Note: the PDK is modified. The flow below ran on ASAP7 with modified .lib files, in which the cells' delays, pin capacitances and power were randomly rescaled. The results are therefore not those of the original ASAP7. The other PDK files (.lef, .gds, wire RC) are unchanged.

===== config.mk =====
export PLATFORM = asap7
export DESIGN_NAME = store_fwd_unit_flat
export DESIGN_NICKNAME = d
export VERILOG_FILES = /design/src/rtl/fwd_pkg.sv /design/src/rtl/store_fwd_unit_if.sv /design/src/rtl/fwd_hist_buf.sv /design/src/rtl/store_fwd_unit.sv /design/src/flat_wrapper.sv
export SDC_FILE = /design/constraint.sdc
export NUM_CORES = 1
export LEC_CHECK = 0
export BUFFER_PORTS_ARGS = -buffer_cell BUFx3_ASAP7_75t_R
export CORE_UTILIZATION = 45
export CORNER = WC
export DETAILED_ROUTE_END_ITERATION = 8
export MAX_ROUTING_LAYER = M5
export PLACE_DENSITY = 0.7
export SYNTH_ARGS = -nofsm -noshare
export SYNTH_HDL_FRONTEND = slang
export SYNTH_SLANG_ARGS = --single-unit
export WC_NLDM_LIB_FILES = /design/modified/asap7sc7p5t_AO_RVT_SS_nldm_211120.lib /design/modified/asap7sc7p5t_INVBUF_RVT_SS_nldm_220122.lib /design/modified/asap7sc7p5t_OA_RVT_SS_nldm_211120.lib /design/modified/asap7sc7p5t_SIMPLE_RVT_SS_nldm_211120.lib /design/modified/asap7sc7p5t_SEQ_RVT_SS_nldm_220123.lib

===== constraint.sdc =====
# times in ps, capacitances in fF
create_clock -name clk -period 520 [get_ports clk]
set_clock_uncertainty 5 [all_clocks]
set_input_delay 104 -clock clk [delete_from_list [all_inputs] [get_ports clk]]
set_output_delay 104 -clock clk [all_outputs]
set_load 0.5 [all_outputs]

===== src/rtl/fwd_pkg.sv =====
// Shared constants, history-entry type and fwd_src width helper for the store-data
// forwarding unit.
package fwd_pkg;

    localparam int FWD_XLEN          = 32;
    localparam int FWD_RAW           = 5;
    localparam int FWD_SRC_REGF      = 0;
    localparam int FWD_SRC_WB        = 1;
    localparam int FWD_SRC_HIST_BASE = 2;

    typedef struct packed {
        logic                valid;
        logic [FWD_RAW-1:0]  rd;
        logic [FWD_XLEN-1:0] data;
    } hist_entry_t;

    function automatic int fwd_src_w(input int depth);
        return $clog2(depth + 2);
    endfunction

endpackage


===== src/rtl/store_fwd_unit_if.sv =====
// MEM/WB side bus of the store-data forwarding unit; master drives the pipeline
// fields, slave (the unit) returns the selected store data and status.
interface store_fwd_unit_if #(
    parameter int XLEN  = 32,
    parameter int RAW   = 5,
    parameter int DEPTH = 2
) ();
    localparam int SRCW = fwd_pkg::fwd_src_w(DEPTH);

    logic            mem_MemWr;
    logic [RAW-1:0]  mem_rs2;
    logic [XLEN-1:0] mem_rs2_data;
    logic            wb_valid;
    logic            wb_RegWr;
    logic [RAW-1:0]  wb_rd;
    logic [XLEN-1:0] wb_data;
    logic [XLEN-1:0] store_data;
    logic            fwd_hit;
    logic [SRCW-1:0] fwd_src;
    logic [31:0]     fwd_cnt;

    modport master (
        output mem_MemWr, mem_rs2, mem_rs2_data, wb_valid, wb_RegWr, wb_rd, wb_data,
        input  store_data, fwd_hit, fwd_src, fwd_cnt
    );

    modport slave (
        input  mem_MemWr, mem_rs2, mem_rs2_data, wb_valid, wb_RegWr, wb_rd, wb_data,
        output store_data, fwd_hit, fwd_src, fwd_cnt
    );
endinterface


===== src/rtl/fwd_hist_buf.sv =====
// DEPTH-deep shift register of retired register writes; entry 0 is the youngest.
// Reports a per-entry rd match against the store source register.
module fwd_hist_buf #(
    parameter int XLEN  = 32,
    parameter int RAW   = 5,
    parameter int DEPTH = 2
) (
    input  logic                       clk,
    input  logic                       rst,
    input  logic                       push,
    input  logic [RAW-1:0]             push_rd,
    input  logic [XLEN-1:0]            push_data,
    input  logic [RAW-1:0]             match_rd,
    output logic [DEPTH-1:0]           match_vec,
    output logic [DEPTH-1:0][XLEN-1:0] hist_data
);
    typedef struct packed {
        logic            valid;
        logic [RAW-1:0]  rd;
        logic [XLEN-1:0] data;
    } entry_t;

    entry_t [DEPTH-1:0] entries_q;
    entry_t [DEPTH-1:0] entries_d;

    // Shift in the retiring write; oldest entry falls off the end.
    always_comb begin
        entries_d = entries_q;
        if (push) begin
            entries_d[0] = '{valid: 1'b1, rd: push_rd, data: push_data};
            for (int k = 1; k < DEPTH; k++) begin
                entries_d[k] = entries_q[k-1];
            end
        end else begin
            entries_d = entries_q;
        end
    end

    always_ff @(posedge clk) begin
        if (rst) begin
            entries_q <= '0;
        end else begin
            entries_q <= entries_d;
        end
    end

    always_comb begin
        match_vec = '0;
        hist_data = '0;
        for (int k = 0; k < DEPTH; k++) begin
            match_vec[k] = entries_q[k].valid && (entries_q[k].rd == match_rd);
            hist_data[k] = entries_q[k].data;
        end
    end

endmodule


===== src/rtl/store_fwd_unit.sv =====
// MEM-stage store-data forwarding: youngest of live WB result or retired-write history.
// Optional forward-event counter enabled by defining STORE_FWD_PERF_EN.
module store_fwd_unit
    import fwd_pkg::*;
#(
    parameter int XLEN  = 32,
    parameter int RAW   = 5,
    parameter int DEPTH = 2
) (
    input  logic                 clk,
    input  logic                 rst,
    store_fwd_unit_if.slave      bus
);
    localparam int SRCW = fwd_src_w(DEPTH);

    logic                       push_s;
    logic                       wb_match_s;
    logic                       store_active_s;
    logic [DEPTH-1:0]           match_vec_s;
    logic [DEPTH-1:0][XLEN-1:0] hist_data_s;
    logic                       hist_hit_s;
    logic [XLEN-1:0]            hist_sel_data_s;
    logic [SRCW-1:0]            hist_sel_src_s;
    logic [XLEN-1:0]            store_data_s;
    logic                       fwd_hit_s;
    logic [SRCW-1:0]            fwd_src_s;

    assign push_s         = bus.wb_valid && bus.wb_RegWr && (bus.wb_rd != {RAW{1'b0}});
    assign wb_match_s     = push_s && (bus.wb_rd == bus.mem_rs2);
    assign store_active_s = bus.mem_MemWr && (bus.mem_rs2 != {RAW{1'b0}});

    fwd_hist_buf #(
        .XLEN  (XLEN),
        .RAW   (RAW),
        .DEPTH (DEPTH)
    ) u_hist (
        .clk       (clk),
        .rst       (rst),
        .push      (push_s),
        .push_rd   (bus.wb_rd),
        .push_data (bus.wb_data),
        .match_rd  (bus.mem_rs2),
        .match_vec (match_vec_s),
        .hist_data (hist_data_s)
    );

    // Walk oldest to youngest so the youngest matching entry overrides older ones.
    always_comb begin
        hist_hit_s      = 1'b0;
        hist_sel_data_s = bus.mem_rs2_data;
        hist_sel_src_s  = SRCW'(FWD_SRC_REGF);
        for (int k = DEPTH - 1; k >= 0; k--) begin
            hist_hit_s      = hist_hit_s | match_vec_s[k];
            hist_sel_data_s = match_vec_s[k] ? hist_data_s[k] : hist_sel_data_s;
            hist_sel_src_s  = match_vec_s[k] ? SRCW'(FWD_SRC_HIST_BASE + k) : hist_sel_src_s;
        end
    end

    always_comb begin
        store_data_s = bus.mem_rs2_data;
        fwd_hit_s    = 1'b0;
        fwd_src_s    = SRCW'(FWD_SRC_REGF);
        if (!store_active_s) begin
            store_data_s = bus.mem_rs2_data;
            fwd_hit_s    = 1'b0;
            fwd_src_s    = SRCW'(FWD_SRC_REGF);
        end else if (wb_match_s) begin
            store_data_s = bus.wb_data;
            fwd_hit_s    = 1'b1;
            fwd_src_s    = SRCW'(FWD_SRC_WB);
        end else begin
            store_data_s = hist_sel_data_s;
            fwd_hit_s    = hist_hit_s;
            fwd_src_s    = hist_sel_src_s;
        end
    end

    assign bus.store_data = store_data_s;
    assign bus.fwd_hit    = fwd_hit_s;
    assign bus.fwd_src    = fwd_src_s;

`ifdef STORE_FWD_PERF_EN
    logic [31:0] fwd_cnt_q;
    logic [31:0] fwd_cnt_d;

    // Saturating count of cycles that forwarded store data.
    always_comb begin
        fwd_cnt_d = fwd_cnt_q;
        if (fwd_hit_s && (fwd_cnt_q != 32'hFFFF_FFFF)) begin
            fwd_cnt_d = fwd_cnt_q + 32'd1;
        end else begin
            fwd_cnt_d = fwd_cnt_q;
        end
    end

    always_ff @(posedge clk) begin
        if (rst) begin
            fwd_cnt_q <= 32'd0;
        end else begin
            fwd_cnt_q <= fwd_cnt_d;
        end
    end

    assign bus.fwd_cnt = fwd_cnt_q;
`else
    assign bus.fwd_cnt = 32'd0;
`endif

endmodule


===== src/flat_wrapper.sv =====
// flat-port wrapper written by rule: the top's interface ports become plain ports
module store_fwd_unit_flat import fwd_pkg::*;
#(
    parameter int XLEN  = 32,
    parameter int RAW   = 5,
    parameter int DEPTH = 2
)
  (clk, rst, bus_mem_MemWr, bus_mem_rs2, bus_mem_rs2_data, bus_wb_valid, bus_wb_RegWr, bus_wb_rd, bus_wb_data, bus_store_data, bus_fwd_hit, bus_fwd_src, bus_fwd_cnt);
  store_fwd_unit_if #(.XLEN(XLEN), .RAW(RAW), .DEPTH(DEPTH)) bus_i ();
  input  logic clk;
  input  logic rst;
  input wire logic [$bits(bus_i.mem_MemWr)-1:0] bus_mem_MemWr;
  input wire logic [$bits(bus_i.mem_rs2)-1:0] bus_mem_rs2;
  input wire logic [$bits(bus_i.mem_rs2_data)-1:0] bus_mem_rs2_data;
  input wire logic [$bits(bus_i.wb_valid)-1:0] bus_wb_valid;
  input wire logic [$bits(bus_i.wb_RegWr)-1:0] bus_wb_RegWr;
  input wire logic [$bits(bus_i.wb_rd)-1:0] bus_wb_rd;
  input wire logic [$bits(bus_i.wb_data)-1:0] bus_wb_data;
  output wire logic [$bits(bus_i.store_data)-1:0] bus_store_data;
  output wire logic [$bits(bus_i.fwd_hit)-1:0] bus_fwd_hit;
  output wire logic [$bits(bus_i.fwd_src)-1:0] bus_fwd_src;
  output wire logic [$bits(bus_i.fwd_cnt)-1:0] bus_fwd_cnt;
  assign bus_i.mem_MemWr = bus_mem_MemWr;
  assign bus_i.mem_rs2 = bus_mem_rs2;
  assign bus_i.mem_rs2_data = bus_mem_rs2_data;
  assign bus_i.wb_valid = bus_wb_valid;
  assign bus_i.wb_RegWr = bus_wb_RegWr;
  assign bus_i.wb_rd = bus_wb_rd;
  assign bus_i.wb_data = bus_wb_data;
  assign bus_store_data = bus_i.store_data;
  assign bus_fwd_hit = bus_i.fwd_hit;
  assign bus_fwd_src = bus_i.fwd_src;
  assign bus_fwd_cnt = bus_i.fwd_cnt;
  store_fwd_unit #(.XLEN(XLEN), .RAW(RAW), .DEPTH(DEPTH)) u_core (.clk(clk), .rst(rst), .bus(bus_i));
endmodule

===== asap7_excerpts/config.mk =====
# From asap7/config.mk (excerpt)
# The design's config.mk overrides what is set with ?=.
export DONT_USE_CELLS          = *x1p*_ASAP7* *xp*_ASAP7*
export DONT_USE_CELLS          += SDF* ICG*
export IO_PLACER_H             ?= M4
export IO_PLACER_V             ?= M5
export PLACE_DENSITY ?= 0.60
export MIN_ROUTING_LAYER       ?= M2
export MIN_CLK_ROUTING_LAYER   ?= M4
export MAX_ROUTING_LAYER       ?= M7

===== asap7_excerpts/tech.lef =====
# From asap7/lef/asap7_tech_1x_201209.lef (excerpt)
LAYER M1
  TYPE ROUTING ;
  DIRECTION VERTICAL ;
  PITCH 0.036 ;
  WIDTH 0.018 ;
END M1
LAYER M2
  TYPE ROUTING ;
  DIRECTION HORIZONTAL ;
  WIDTH 0.018 ;
  PITCH 0.045 0.036 ;
END M2
LAYER M3
  TYPE ROUTING ;
  DIRECTION VERTICAL ;
  PITCH 0.036 ;
  WIDTH 0.018 ;
END M3
LAYER M4
  TYPE ROUTING ;
  DIRECTION HORIZONTAL ;
  PITCH 0.048 ;
  WIDTH 0.024 ;
END M4
LAYER M5
  TYPE ROUTING ;
  DIRECTION VERTICAL ;
  PITCH 0.048 ;
  WIDTH 0.024 ;
END M5
LAYER M6
  TYPE ROUTING ;
  DIRECTION HORIZONTAL ;
  PITCH 0.064 ;
  WIDTH 0.032 ;
END M6
LAYER M7
  TYPE ROUTING ;
  DIRECTION VERTICAL ;
  PITCH 0.064 ;
  WIDTH 0.032 ;
  TYPE ROUTING ;
  DIRECTION VERTICAL ;
END M7
# From asap7/lef/asap7sc7p5t_28_R_1x_220121a.lef (excerpt)
SITE asap7sc7p5t
  CLASS CORE ;
  SIZE 0.054 BY 0.270 ;
END asap7sc7p5t

===== asap7_excerpts/setRC.tcl =====
# From asap7/setRC.tcl (excerpt)
# Resistance in kohm and capacitance in fF, per um of wire. Final timing uses extracted values instead.
set_layer_rc -layer M2 -resistance 4.62311E-02 -capacitance 1.84542E-01
set_layer_rc -layer M3 -resistance 3.63251E-02 -capacitance 1.53955E-01
set_layer_rc -layer M4 -resistance 2.03083E-02 -capacitance 1.89434E-01
set_layer_rc -layer M5 -resistance 1.93005E-02 -capacitance 1.71593E-01
set_layer_rc -layer M6 -resistance 1.18619E-02 -capacitance 1.76146E-01
set_layer_rc -layer M7 -resistance 1.25311E-02 -capacitance 1.47030E-01
set_wire_rc -signal -resistance 3.23151E-02 -capacitance 1.73323E-01
set_wire_rc -clock -resistance 5.13971E-02 -capacitance 1.44549E-01

===== asap7_excerpts/modified/cells.lib =====
/* Modified .lib (not the original ASAP7 values) */
/* Excerpt of the modified library that the flow read. Cells: for some kinds of gate, the type with
   the most total area after synthesis. It also covers part of the worst setup path after synthesis.
   Some of that path's arcs have their delay table, with only the index points near the path's slews
   and loads. Where several tables fit an arc's edges, the slowest sets its delay; tables that set
   no delay on this path are left out. The other tables are samples, cut to their first index
   points. Units and nominal conditions, the same in each file, are given once. Everything else is
   left out. */
/* /design/modified/asap7sc7p5t_AO_RVT_SS_nldm_211120.lib (modified) */
library (asap7sc7p5t_AO_RVT_SS_nldm_211120) {
  delay_model : table_lookup;
  capacitive_load_unit (1,ff);
  leakage_power_unit : "1pW";
  time_unit : "1ps";
  voltage_unit : "1V";
  nom_voltage : 0.63;
  lu_table_template (delay_template_7x7_x1) {
    variable_1 : input_net_transition;
    variable_2 : total_output_net_capacitance;
  }
  cell (AO31x2_ASAP7_75t_R) {
    area : 0.23328;
    leakage_power () {
      value : 1587.15;
    }
    pin (Y) {
      direction : output;
      function : "(A1 * A2 * A3) + (B)";
      timing () {
        related_pin : "B";
        timing_sense : positive_unate;
        timing_type : combinational;
        when : "(A1 * A2 * !A3)";
        cell_fall (delay_template_7x7_x1) {
          index_1 ("20, 40");
          index_2 ("1.44, 2.88, 5.76");
          values ( \
            "35.9277, 40.9141, 49.4228", \
            "42.6307, 47.5334, 56.045" \
          );
        }
      }
    }
    pin (A1) {
      direction : input;
      capacitance : 1.07609;
      rise_capacitance : 1.06704;
      fall_capacitance : 1.07609;
    }
    pin (A2) {
      direction : input;
      capacitance : 0.999822;
      rise_capacitance : 0.999822;
      fall_capacitance : 0.997359;
    }
    pin (A3) {
      direction : input;
      capacitance : 0.990026;
      rise_capacitance : 0.990026;
      fall_capacitance : 0.98517;
    }
    pin (B) {
      direction : input;
      capacitance : 0.902181;
      rise_capacitance : 0.902181;
      fall_capacitance : 0.90174;
    }
  }
  cell (AO32x2_ASAP7_75t_R) {
    area : 0.13122;
    pin (Y) {
      direction : output;
      function : "(A1 * A2 * A3) + (B1 * B2)";
      timing () {
        related_pin : "A2";
        timing_sense : positive_unate;
        timing_type : combinational;
        when : "(A1 * A3 * B1 * !B2)";
        cell_fall (delay_template_7x7_x1) {
          index_1 ("10, 20");
          index_2 ("1.44, 2.88");
          values ( \
            "58.2955, 65.0047", \
            "61.056, 67.7436" \
          );
        }
      }
    }
    pin (A1) {
      direction : input;
      capacitance : 0.496866;
      rise_capacitance : 0.493946;
      fall_capacitance : 0.496866;
    }
    pin (A2) {
      direction : input;
      capacitance : 0.40247;
      rise_capacitance : 0.40247;
      fall_capacitance : 0.399169;
    }
    pin (A3) {
      direction : input;
      capacitance : 0.452072;
      rise_capacitance : 0.452072;
      fall_capacitance : 0.447833;
    }
    pin (B1) {
      direction : input;
      capacitance : 0.43782;
      rise_capacitance : 0.437707;
      fall_capacitance : 0.43782;
    }
    pin (B2) {
      direction : input;
      capacitance : 0.391975;
      rise_capacitance : 0.391975;
      fall_capacitance : 0.388176;
    }
  }
}
/* /design/modified/asap7sc7p5t_INVBUF_RVT_SS_nldm_220122.lib (modified) */
library (asap7sc7p5t_INVBUF_RVT_SS_nldm_211120) {
  lu_table_template (delay_template_7x7_x1) {
    variable_1 : input_net_transition;
    variable_2 : total_output_net_capacitance;
  }
  power_lut_template (power_template_7x7_x1) {
    variable_1 : input_transition_time;
    variable_2 : total_output_net_capacitance;
  }
  cell (BUFx2_ASAP7_75t_R) {
    area : 0.0729;
    leakage_power () {
      value : 1565.3;
    }
    pin (Y) {
      direction : output;
      function : "A";
      internal_power () {
        related_pin : "A";
        rise_power (power_template_7x7_x1) {
          index_1 ("5, 10, 20");
          index_2 ("1.44, 2.88, 5.76");
          values ( \
            "0.169798, 0.177532, 0.183584", \
            "0.167451, 0.174926, 0.181042", \
            "0.162286, 0.16862, 0.175078" \
          );
        }
      }
    }
    pin (A) {
      direction : input;
      capacitance : 0.552085;
      rise_capacitance : 0.552085;
      fall_capacitance : 0.551949;
    }
  }
  cell (BUFx4f_ASAP7_75t_R) {
    area : 0.11664;
    pin (Y) {
      direction : output;
      function : "A";
      timing () {
        related_pin : "A";
        timing_sense : positive_unate;
        timing_type : combinational;
        cell_fall (delay_template_7x7_x1) {
          index_1 ("20, 40");
          index_2 ("2.88, 5.76");
          values ( \
            "34.6077, 39.6118", \
            "42.2384, 47.2946" \
          );
        }
      }
    }
    pin (A) {
      direction : input;
      capacitance : 1.03399;
      rise_capacitance : 1.03399;
      fall_capacitance : 1.03312;
    }
  }
  cell (INVx1_ASAP7_75t_R) {
    area : 0.04374;
    leakage_power () {
      value : 509.154;
    }
    pin (Y) {
      direction : output;
      function : "!A";
      timing () {
        related_pin : "A";
        timing_sense : negative_unate;
        timing_type : combinational;
        cell_rise (delay_template_7x7_x1) {
          index_1 ("5, 10, 20");
          index_2 ("0.72, 1.44");
          values ( \
            "6.16034, 9.06645", \
            "7.25741, 10.1836", \
            "9.4302, 12.4179" \
          );
        }
      }
    }
    pin (A) {
      direction : input;
      capacitance : 0.451437;
      rise_capacitance : 0.451437;
      fall_capacitance : 0.450927;
    }
  }
}
/* /design/modified/asap7sc7p5t_OA_RVT_SS_nldm_211120.lib (modified) */
library (asap7sc7p5t_OA_RVT_SS_nldm_211120) {
  lu_table_template (delay_template_7x7_x1) {
    variable_1 : input_net_transition;
    variable_2 : total_output_net_capacitance;
  }
  power_lut_template (power_template_7x7_x1) {
    variable_1 : input_transition_time;
    variable_2 : total_output_net_capacitance;
  }
  cell (OA211x2_ASAP7_75t_R) {
    area : 0.11664;
    leakage_power () {
      value : 1459.07;
    }
    pin (Y) {
      direction : output;
      function : "(A1 * B * C) + (A2 * B * C)";
      timing () {
        related_pin : "A1";
        timing_sense : positive_unate;
        timing_type : combinational;
        cell_rise (delay_template_7x7_x1) {
          index_1 ("5, 10");
          index_2 ("1.44, 2.88, 5.76");
          values ( \
            "40.4823, 47.4635, 59.1495", \
            "41.9669, 48.931, 60.6311" \
          );
        }
      }
      internal_power () {
        related_pin : "C";
        when : "(!A1 * A2 * B)";
        rise_power (power_template_7x7_x1) {
          index_1 ("5, 10");
          index_2 ("1.44, 2.88, 5.76");
          values ( \
            "0.210538, 0.216055, 0.2239", \
            "0.209548, 0.215081, 0.222999" \
          );
        }
      }
    }
    pin (A1) {
      direction : input;
      capacitance : 0.389165;
      rise_capacitance : 0.387046;
      fall_capacitance : 0.389165;
    }
    pin (A2) {
      direction : input;
      capacitance : 0.414007;
      rise_capacitance : 0.414007;
      fall_capacitance : 0.41362;
    }
    pin (B) {
      direction : input;
      capacitance : 0.31385;
      rise_capacitance : 0.31385;
      fall_capacitance : 0.309544;
    }
    pin (C) {
      direction : input;
      capacitance : 0.322634;
      rise_capacitance : 0.322634;
      fall_capacitance : 0.316711;
    }
  }
}
/* /design/modified/asap7sc7p5t_SIMPLE_RVT_SS_nldm_211120.lib (modified) */
library (asap7sc7p5t_SIMPLE_RVT_SS_nldm_211120) {
  lu_table_template (delay_template_7x7_x1) {
    variable_1 : input_net_transition;
    variable_2 : total_output_net_capacitance;
  }
  cell (AND2x2_ASAP7_75t_R) {
    area : 0.08748;
    leakage_power () {
      value : 1716.43;
    }
    pin (Y) {
      direction : output;
      function : "(A * B)";
    }
    pin (A) {
      direction : input;
      capacitance : 0.335622;
      rise_capacitance : 0.335622;
      fall_capacitance : 0.327865;
    }
    pin (B) {
      direction : input;
      capacitance : 0.367791;
      rise_capacitance : 0.367416;
      fall_capacitance : 0.367791;
    }
  }
  cell (AND3x1_ASAP7_75t_R) {
    area : 0.08748;
    pin (Y) {
      direction : output;
      function : "(A * B * C)";
      timing () {
        related_pin : "C";
        timing_sense : positive_unate;
        timing_type : combinational;
        cell_fall (delay_template_7x7_x1) {
          index_1 ("10, 20");
          index_2 ("0.72, 1.44");
          values ( \
            "20.3282, 23.7873", \
            "23.4241, 26.8781" \
          );
        }
      }
    }
    pin (A) {
      direction : input;
      capacitance : 0.411501;
      rise_capacitance : 0.410285;
      fall_capacitance : 0.411501;
    }
    pin (B) {
      direction : input;
      capacitance : 0.38335;
      rise_capacitance : 0.38335;
      fall_capacitance : 0.376488;
    }
    pin (C) {
      direction : input;
      capacitance : 0.382757;
      rise_capacitance : 0.382757;
      fall_capacitance : 0.374569;
    }
  }
  cell (NAND2x1_ASAP7_75t_R) {
    area : 0.08748;
    leakage_power () {
      value : 489.552;
    }
    pin (Y) {
      direction : output;
      function : "(!A) + (!B)";
      timing () {
        related_pin : "A";
        timing_sense : negative_unate;
        timing_type : combinational;
        cell_rise (delay_template_7x7_x1) {
          index_1 ("5, 10");
          index_2 ("0.72, 1.44");
          values ( \
            "9.05772, 11.9298", \
            "10.0526, 12.9494" \
          );
        }
      }
    }
    pin (A) {
      direction : input;
      capacitance : 0.684425;
      rise_capacitance : 0.684425;
      fall_capacitance : 0.660391;
    }
    pin (B) {
      direction : input;
      capacitance : 0.684089;
      rise_capacitance : 0.68402;
      fall_capacitance : 0.684089;
    }
  }
  cell (OR2x2_ASAP7_75t_R) {
    area : 0.08748;
    leakage_power () {
      value : 1818.61;
    }
    pin (Y) {
      direction : output;
      function : "(A) + (B)";
    }
    pin (A) {
      direction : input;
      capacitance : 0.364236;
      rise_capacitance : 0.357775;
      fall_capacitance : 0.364236;
    }
    pin (B) {
      direction : input;
      capacitance : 0.374852;
      rise_capacitance : 0.374852;
      fall_capacitance : 0.374078;
    }
  }
  cell (OR5x1_ASAP7_75t_R) {
    area : 0.11664;
    pin (Y) {
      direction : output;
      function : "(A) + (B) + (C) + (D) + (E)";
      timing () {
        related_pin : "E";
        timing_sense : positive_unate;
        timing_type : combinational;
        cell_fall (delay_template_7x7_x1) {
          index_1 ("5, 10");
          index_2 ("0.72, 1.44, 2.88");
          values ( \
            "41.6771, 45.8608, 52.4654", \
            "42.3632, 46.5486, 53.156" \
          );
        }
      }
    }
    pin (A) {
      direction : input;
      capacitance : 0.371955;
      rise_capacitance : 0.371955;
      fall_capacitance : 0.370352;
    }
    pin (B) {
      direction : input;
      capacitance : 0.334749;
      rise_capacitance : 0.329947;
      fall_capacitance : 0.334749;
    }
    pin (C) {
      direction : input;
      capacitance : 0.333559;
      rise_capacitance : 0.327309;
      fall_capacitance : 0.333559;
    }
    pin (D) {
      direction : input;
      capacitance : 0.334545;
      rise_capacitance : 0.327182;
      fall_capacitance : 0.334545;
    }
    pin (E) {
      direction : input;
      capacitance : 0.363186;
      rise_capacitance : 0.355062;
      fall_capacitance : 0.363186;
    }
  }
  cell (TIELOx1_ASAP7_75t_R) {
    area : 0.04374;
    leakage_power () {
      value : 1.35855;
    }
    pin (L) {
      direction : output;
      function : "0";
    }
  }
  cell (XNOR2x2_ASAP7_75t_R) {
    area : 0.16038;
    leakage_power () {
      value : 2787.97;
    }
    pin (Y) {
      direction : output;
      function : "(A * B) + (!A * !B)";
      timing () {
        related_pin : "A";
        timing_sense : positive_unate;
        timing_type : combinational;
        when : "B";
        cell_rise (delay_template_7x7_x1) {
          index_1 ("5, 10, 20");
          index_2 ("1.44, 2.88, 5.76");
          values ( \
            "25.1362, 29.7751, 37.7903", \
            "26.1794, 30.8199, 38.8359", \
            "28.2354, 32.8674, 40.8859" \
          );
        }
      }
    }
    pin (A) {
      direction : input;
      capacitance : 0.703709;
      rise_capacitance : 0.703074;
      fall_capacitance : 0.703709;
    }
    pin (B) {
      direction : input;
      capacitance : 0.669857;
      rise_capacitance : 0.669857;
      fall_capacitance : 0.603445;
    }
  }
}
/* /design/modified/asap7sc7p5t_SEQ_RVT_SS_nldm_220123.lib (modified) */
library (asap7sc7p5t_SEQ_RVT_SS_nldm_220123) {
  lu_table_template (delay_template_7x7) {
    variable_1 : input_net_transition;
    variable_2 : total_output_net_capacitance;
  }
  power_lut_template (passive_power_template_7x1) {
    variable_1 : input_transition_time;
  }
  cell (DFFHQNx1_ASAP7_75t_R) {
    area : 0.2916;
    leakage_power () {
      value : 2235.25;
    }
    pin (QN) {
      direction : output;
      function : "IQN";
      timing () {
        related_pin : "CLK";
        timing_sense : non_unate;
        timing_type : rising_edge;
        cell_rise (delay_template_7x7) {
          index_1 ("5, 10");
          index_2 ("0.72, 1.44, 2.88");
          values ( \
            "73.716, 81.8921, 95.2801", \
            "75.6495, 83.8201, 97.2143" \
          );
        }
      }
    }
    pin (CLK) {
      direction : input;
      capacitance : 0.451104;
      rise_capacitance : 0.451033;
      fall_capacitance : 0.451104;
      internal_power () {
        when : "(!D * !QN)";
        fall_power (passive_power_template_7x1) {
          index_1 ("5, 10");
          values ( \
            "0.622797, 0.619895" \
          );
        }
      }
    }
    pin (D) {
      direction : input;
      capacitance : 0.529973;
      rise_capacitance : 0.529973;
      fall_capacitance : 0.523844;
    }
    ff (IQN,IQNN) {
      clocked_on : "CLK";
      next_state : "!D";
    }
  }
}

(results with the modified .lib)
Yosys cells after proc, flatten, opt, wreduce, memory -nomap -nowiden
Cells that the tools add are included.
{"block": "word_totals", "regBits": 76, "latchBits": 0, "ramBits": 0, "mem_bits_ro": 0, "input_bits": 79, "output_inout_bits": 67, "wordCells": 28, "memories": 0}
{"block": "op_classes", "addsub": 0, "multipliers": 0, "n_div": 0, "n_lt_le_gt_ge": 0, "eq_ne": 3, "n_shift": 0, "n_mux": 10, "bitwise": 1, "n_reduce_logical": 8}
{"cell": "32-bit two-way mux", "count": 4}
{"cell": "5-bit == test", "count": 3}
{"cell": "5-bit nonzero test", "count": 2}
{"cell": "2-bit two-way mux", "count": 4}
{"cell": "1-bit logical AND", "count": 6}
{"cell": "1-bit two-way mux", "count": 2}
{"cell": "1-bit OR", "count": 1}

Depth between registers and ports, before layout
{"block": "depth", "ltp_word": 6, "mapped_depth": 8, "ltp_nobuf": 5}

Cells and area by module
From an unflattened synthesis, not the netlist that was laid out.
{"block": "unflattened", "cells_unflattened": 867, "hier_area_um2": 97.599}
{"module": "fwd_hist_buf", "n_inst": 1, "cells_per_inst": 477, "area_each_um2": 58.903, "seq_area_each_um2": 22.162}
{"module": "store_fwd_unit", "n_inst": 1, "cells_per_inst": 390, "area_each_um2": 38.695, "seq_area_each_um2": 0.000}

Worst setup path after synthesis
OpenSTA, ideal clock, no wires.
{"block": "synth_path", "path_type": "input to output", "startpoint": "input port bus_wb_rd[4]", "endpoint": "output port bus_store_data[23]", "arrival_ps": 383.1, "required_ps": 411.0, "slack_ps": 27.9, "path_stages": 7, "path_buffers": 2, "cell_sequence": "OR5x1 AND3x1 BUFx6f BUFx4f AO32x1 AO31x2 AO32x2"}
{"block": "synth_via", "elab_chain_len": 5, "elab_cells_between_ends": 6, "classes_between": "1 x eq/ne; 2 x mux; 3 x reduce/logical"}
{"element": "start, declared", "line_no": "flat_wrapper.sv:17", "text": "input wire logic [$bits(bus_i.wb_rd)-1:0] bus_wb_rd;"}
{"element": "5-bit nonzero test", "line_no": "store_fwd_unit.sv:28", "text": "assign push_s = bus.wb_valid && bus.wb_RegWr && (bus.wb_rd != {RAW{1'b0}});"}
{"element": "1-bit logical AND", "line_no": "store_fwd_unit.sv:28"}
{"element": "1-bit logical AND (*)", "line_no": "store_fwd_unit.sv:29", "text": "assign wb_match_s = push_s && (bus.wb_rd == bus.mem_rs2);"}
{"element": "32-bit two-way mux (*)", "line_no": "store_fwd_unit.sv:67", "text": "end else if (wb_match_s) begin"}
{"element": "32-bit two-way mux (*)", "line_no": "store_fwd_unit.sv:63", "text": "if (!store_active_s) begin"}
{"element": "end, declared", "line_no": "flat_wrapper.sv:19", "text": "output wire logic [$bits(bus_i.store_data)-1:0] bus_store_data;"}
Every way passes the cells marked *; elsewhere a longest branch is shown, timed or not.

Worst setup path after layout
{"block": "layout_path", "startpoint": "register u_core.u_hist.entries_q[70] (netlist bit)", "endpoint": "output port bus_store_data[14]"}
{"block": "layout_via", "elab_chain_len": 6}
{"element": "start, declared", "line_no": "fwd_hist_buf.sv:23", "text": "entry_t [DEPTH-1:0] entries_q;"}
{"element": "start signal, assigned", "line_no": "fwd_hist_buf.sv:43", "text": "entries_q <= entries_d;"}
{"element": "5-bit == test", "line_no": "fwd_hist_buf.sv:51", "text": "match_vec[k] = entries_q[k].valid && (entries_q[k].rd == match_rd);"}
{"element": "1-bit logical AND", "line_no": "fwd_hist_buf.sv:51"}
{"element": "32-bit two-way mux (2 in a row)", "line_no": "store_fwd_unit.sv:54", "text": "hist_sel_data_s = match_vec_s[k] ? hist_data_s[k] : hist_sel_data_s;"}
{"element": "32-bit two-way mux", "line_no": "store_fwd_unit.sv:67"}
{"element": "32-bit two-way mux", "line_no": "store_fwd_unit.sv:63"}
Every way passes these cells.

Cells and area after synthesis, for the excerpt's cell types
{"lib_cell": "DFFHQNx1", "count": 76, "total_area_um2": 22.162}
{"lib_cell": "BUFx2", "count": 141, "total_area_um2": 10.279}
{"lib_cell": "OA211x2", "count": 73, "total_area_um2": 8.515}
{"lib_cell": "AO31x2", "count": 32, "total_area_um2": 7.465}
{"lib_cell": "OR2x2", "count": 64, "total_area_um2": 5.599}
{"lib_cell": "NAND2x1", "count": 45, "total_area_um2": 3.937}
{"lib_cell": "AO32x2", "count": 29, "total_area_um2": 3.805}
{"lib_cell": "INVx1", "count": 72, "total_area_um2": 3.149}
{"lib_cell": "XNOR2x2", "count": 5, "total_area_um2": 0.802}
{"lib_cell": "BUFx4f", "count": 5, "total_area_um2": 0.583}
{"lib_cell": "AND2x2", "count": 5, "total_area_um2": 0.437}
{"lib_cell": "AND3x1", "count": 2, "total_area_um2": 0.175}
{"lib_cell": "OR5x1", "count": 1, "total_area_um2": 0.117}
{"lib_cell": "TIELOx1", "count": 1, "total_area_um2": 0.044}
{"lib_cell": "types not in the excerpt (21)", "count": 75, "total_area_um2": 9.419}
{"lib_cell": "all cells", "count": 626, "total_area_um2": 76.487}

Worst setup path after synthesis, arc by arc
OpenSTA, ideal clock, no wires.
{"block": "synth_path_start", "path_type": "input to output", "port_arrival_ps": 104.0}
{"lib_cell": "OR5x1", "arc": "E to Y", "edge_in_out": "fall to fall", "input_transition_ps": 0.0, "load_cap_fF": 1.16, "cell_delay_ps": 43.6, "t_out_ps": 147.6}
{"lib_cell": "AND3x1", "arc": "C to Y", "edge_in_out": "fall to fall", "input_transition_ps": 18.4, "load_cap_fF": 1.22, "cell_delay_ps": 25.3, "t_out_ps": 172.9}
{"lib_cell": "BUFx6f", "arc": "A to Y", "edge_in_out": "fall to fall", "input_transition_ps": 14.7, "load_cap_fF": 6.47, "cell_delay_ps": 34.1, "t_out_ps": 207.0}
{"lib_cell": "BUFx4f", "arc": "A to Y", "edge_in_out": "fall to fall", "input_transition_ps": 20.0, "load_cap_fF": 4.68, "cell_delay_ps": 37.7, "t_out_ps": 244.7}
{"lib_cell": "AO32x1", "arc": "B1 to Y", "edge_in_out": "fall to fall", "input_transition_ps": 20.9, "load_cap_fF": 0.90, "cell_delay_ps": 51.2, "t_out_ps": 296.0}
{"lib_cell": "AO31x2", "arc": "B to Y", "edge_in_out": "fall to fall", "input_transition_ps": 21.9, "load_cap_fF": 0.40, "cell_delay_ps": 33.0, "t_out_ps": 328.9}
{"lib_cell": "AO32x2", "arc": "A2 to Y", "edge_in_out": "fall to fall", "input_transition_ps": 10.9, "load_cap_fF": 0.50, "cell_delay_ps": 54.2, "t_out_ps": 383.1}
{"block": "synth_path_end", "arrival_ps": 383.1, "required_ps": 411.0, "slack_ps": 27.9}

(results with the modified .lib)
==> flow_metrics.env <==
export IMPL_synth_top_cell_area_share=0.290
export IMPL_r2r_setup_slack_ps=272
export IMPL_die_area_um2=226
export IMPL_wire_per_inst_um=2.09
export IMPL_crit_required_ps=411
export IMPL_coreArea_um2=164
export IMPL_port_buffers=113
export IMPL_peakVddDrop_v=0.00152
export IMPL_hold_slack_ps=27.3
export IMPL_crit_reg2reg_launch="u_core.u_hist.entries_q[34]$_SDFFE_PP0P_"
export IMPL_vias=5450
export IMPL_start_util=0.465
export IMPL_reg2reg_depth=4
export IMPL_htreeDepth=3
export IMPL_worst_setup_path_end_kind="output port"
export IMPL_clockRootBuffer="BUFx4"
export IMPL_dp_cells=745
export IMPL_grt_usage=0.110
export IMPL_grt_pass1_wl_um=2500
export IMPL_drtPass1Iterations=4
export IMPL_hp_class="in2reg"
export IMPL_detail_route_antenna_nets=0
export IMPL_drive_gt1_frac=0.589
export IMPL_grt_max_degree=44
export IMPL_clock_sinks=76
export IMPL_avgSynthCellArea_um2=0.122
export IMPL_yosysTopAreaCell="DFFHQNx1"
export IMPL_syn_area_um2=76.5
export IMPL_top_level_ports=146
export IMPL_fmax_mhz=1580
export IMPL_vias_per_cell=7.10
export IMPL_outcome="finished, violations left"
export IMPL_powerDensity_mw_per_mm2=4550
export IMPL_drv_cap=0
export IMPL_hpwl_um=1150
export IMPL_area_delta_synth_final_pct=11.6
export IMPL_cts_tree="done"
export IMPL_ys_seq_area_frac=0.290
export IMPL_synth_cells=626
export IMPL_grt_overflow=0
export IMPL_clkTransAtPathRegs_ps=40
export IMPL_ys_warn_count=1
export IMPL_fillers=855
export IMPL_clockBufferDepth=2
export IMPL_power_uw=388
export IMPL_violations="negative setup slack"
export IMPL_synth_cell_type_count=35
export IMPL_cp_endpoint="bus_store_data[14]"
export IMPL_nNetsFinal=748
export IMPL_ys_top_cells_by_area="DFFHQNx1, BUFx2, OA211x2"
export IMPL_drcViolationCount=0
export IMPL_p_leak_uw=0.805
export IMPL_grt_pass1_vias=5229
export IMPL_min_period_over_period=1.22
export IMPL_tightest_slew_ps=172
export IMPL_crit_start="u_core.u_hist.entries_q[70]$_SDFFE_PP0P_"
export IMPL_fin_util=0.519
export IMPL_path_class="reg2out"
export IMPL_fin_cells=768
export IMPL_worstPathArrival_ps=523
export IMPL_layout_common_cells="BUFx3, DFFHQNx1, INVx1, OA211x2, OR2x2"
export IMPL_drt_wl_total_um=1600
export IMPL_final_min_clock_period_ps=632
export IMPL_numCtsBuffers=9
export IMPL_hold_viol_final=0
export IMPL_fp_row_count=47
export IMPL_critPathMaxFanout=19
export IMPL_die_w_um=15.0
export IMPL_diodes=0
export IMPL_place_congestion=0.587
export IMPL_rsz0062_at_grt="true"
export IMPL_synth_seq_cells=76
export IMPL_die_y_um=15.0
export IMPL_r2r_end="u_core.u_hist.entries_q[72]$_SDFFE_PP0P_"
export IMPL_finalSetupViolations=35
export IMPL_final_common_cell="BUFx3"
export IMPL_worstSkewPairLatency_ps=105
export IMPL_maxSlewViolCount=0
export IMPL_start_kind="flip-flop"
export IMPL_worst_slack_ps=-112
export IMPL_slew_headroom=0.464
export IMPL_first_iter_violations=127
==> area by class of cell <==
| type | count | area, um2 | share of cell area |
|---|---|---|---|
| tie | 32 | 1.40 | 0.0164 |
| inverter | 72 | 3.15 | 0.0369 |
| timing repair buffer | 163 | 15.6 | 0.183 |
| multi-input combinational | 315 | 38.5 | 0.451 |
| clock inverter | 4 | 0.277 | 0.00325 |
| sequential | 76 | 22.2 | 0.260 |
| clock buffer | 12 | 1.53 | 0.0179 |
| tap | 94 | 2.74 | 0.0321 |
==> synthesized netlist by cell type <==
cell type / number
XOR2x1: 4
AO21x1: 1
BUFx5: 1
TIELOx1: 1
BUFx4: 1
OA211x2: 73
AO32x2: 29
BUFx4f: 5
OAI21x1: 1
OA21x2: 2
NAND3x1: 1
NAND2x2: 1
INVx1: 72
BUFx2: 141
BUFx6f: 6
DFFHQNx1: 76
OR2x2: 64
OR4x1: 1
OR5x1: 1
AND4x1: 1
OA22x2: 1
AND3x1: 2
AND2x2: 5
NAND2x1: 45
BUFx3: 7
AO32x1: 37
XOR2x2: 2
AND2x4: 1
AND5x1: 1
BUFx12f: 1
AO22x2: 1
AOI21x1: 3
AND5x2: 1
AO31x2: 32
XNOR2x2: 5
==> through the flow <==
stage	setup WS [ps]	TNS [ps]	instance area, um2
2_1_floorplan	27.9	0	77.8
3_3_place_gp	-49.4	-1422	82.4
6_report	-112	-3591	85.4
5_1_grt	-132	-4257	85.4
3_5_place_dp	-56.1	-1573	82.4
4_1_cts	-113	-3672	85.3
==> critical path: stages, from the launching register on <==
cell	delay, ps
DFFHQNx1	103
OA22x2	48
AND5x2	52
AO22x2	40
OAI21x1	27
BUFx6f	48
AO32x2	64
BUFx3	32
==> per-layer routing <==
metal / routed length (um) / global-route usage / vias up
M7: 0 / - / -
M6: 0 / - / 0
M5: 81 / 0.0364 / 0
M4: 143 / 0.0235 / 85
M3: 723 / 0.156 / 370
M2: 655 / 0.200 / 2867
M1: - / - / 2128
==> where the power goes <==
part	internal (uW)	total [uW]	switching, uW
logic	50.6	79.4	28.1
registers	202	206	3.82
clock network	54.9	103	48.1
total	308	388	80.0
==> kinds of logic after synthesis <==
group | after synthesis | share of synthesized area
and+or+nand+nor | 124 | 0.148
xor gates and xnor gates | 11 | 0.0238
DFF | 76 | 0.290
buffers and inverters | 234 | 0.209
AOI/OAI and AO/OA | 180 | 0.329
other | 1 | 0.000572
==> timing repair <==
action | in CTS | in global routing
cloned | 2 | 0
setup endpoints to repair | 35 | 35
endpoints found under the hold margin | 1 | 0
gates resized for setup | 10 | 1
pin swaps | 5 | 1
setup buffers | 3 | 2
hold buffers | 1 | 0
==> state kept, by name, summed over array words and instances (netlist names) <==
register / count
u_core.u_hist.hist_data: 64
u_core.u_hist.entries_q: 12
==> worst min path at each step <==
stage	startpoint	cells after the start	end
5_1_grt	rst	3	u_core.u_hist.entries_q[37]$_SDFFE_PP0P_
2_1_floorplan	u_core.u_hist.entries_q[37]$_SDFFE_PP0P_	1	u_core.u_hist.entries_q[37]$_SDFFE_PP0P_
3_3_place_gp	u_core.u_hist.hist_data[2]$_SDFFE_PP0P_	2	u_core.u_hist.hist_data[2]$_SDFFE_PP0P_
4_1_cts	rst	3	u_core.u_hist.entries_q[37]$_SDFFE_PP0P_
6_report	rst	3	u_core.u_hist.entries_q[37]$_SDFFE_PP0P_
3_5_place_dp	u_core.u_hist.hist_data[0]$_SDFFE_PP0P_	2	u_core.u_hist.hist_data[0]$_SDFFE_PP0P_
(Power assumes the default switching activity.)
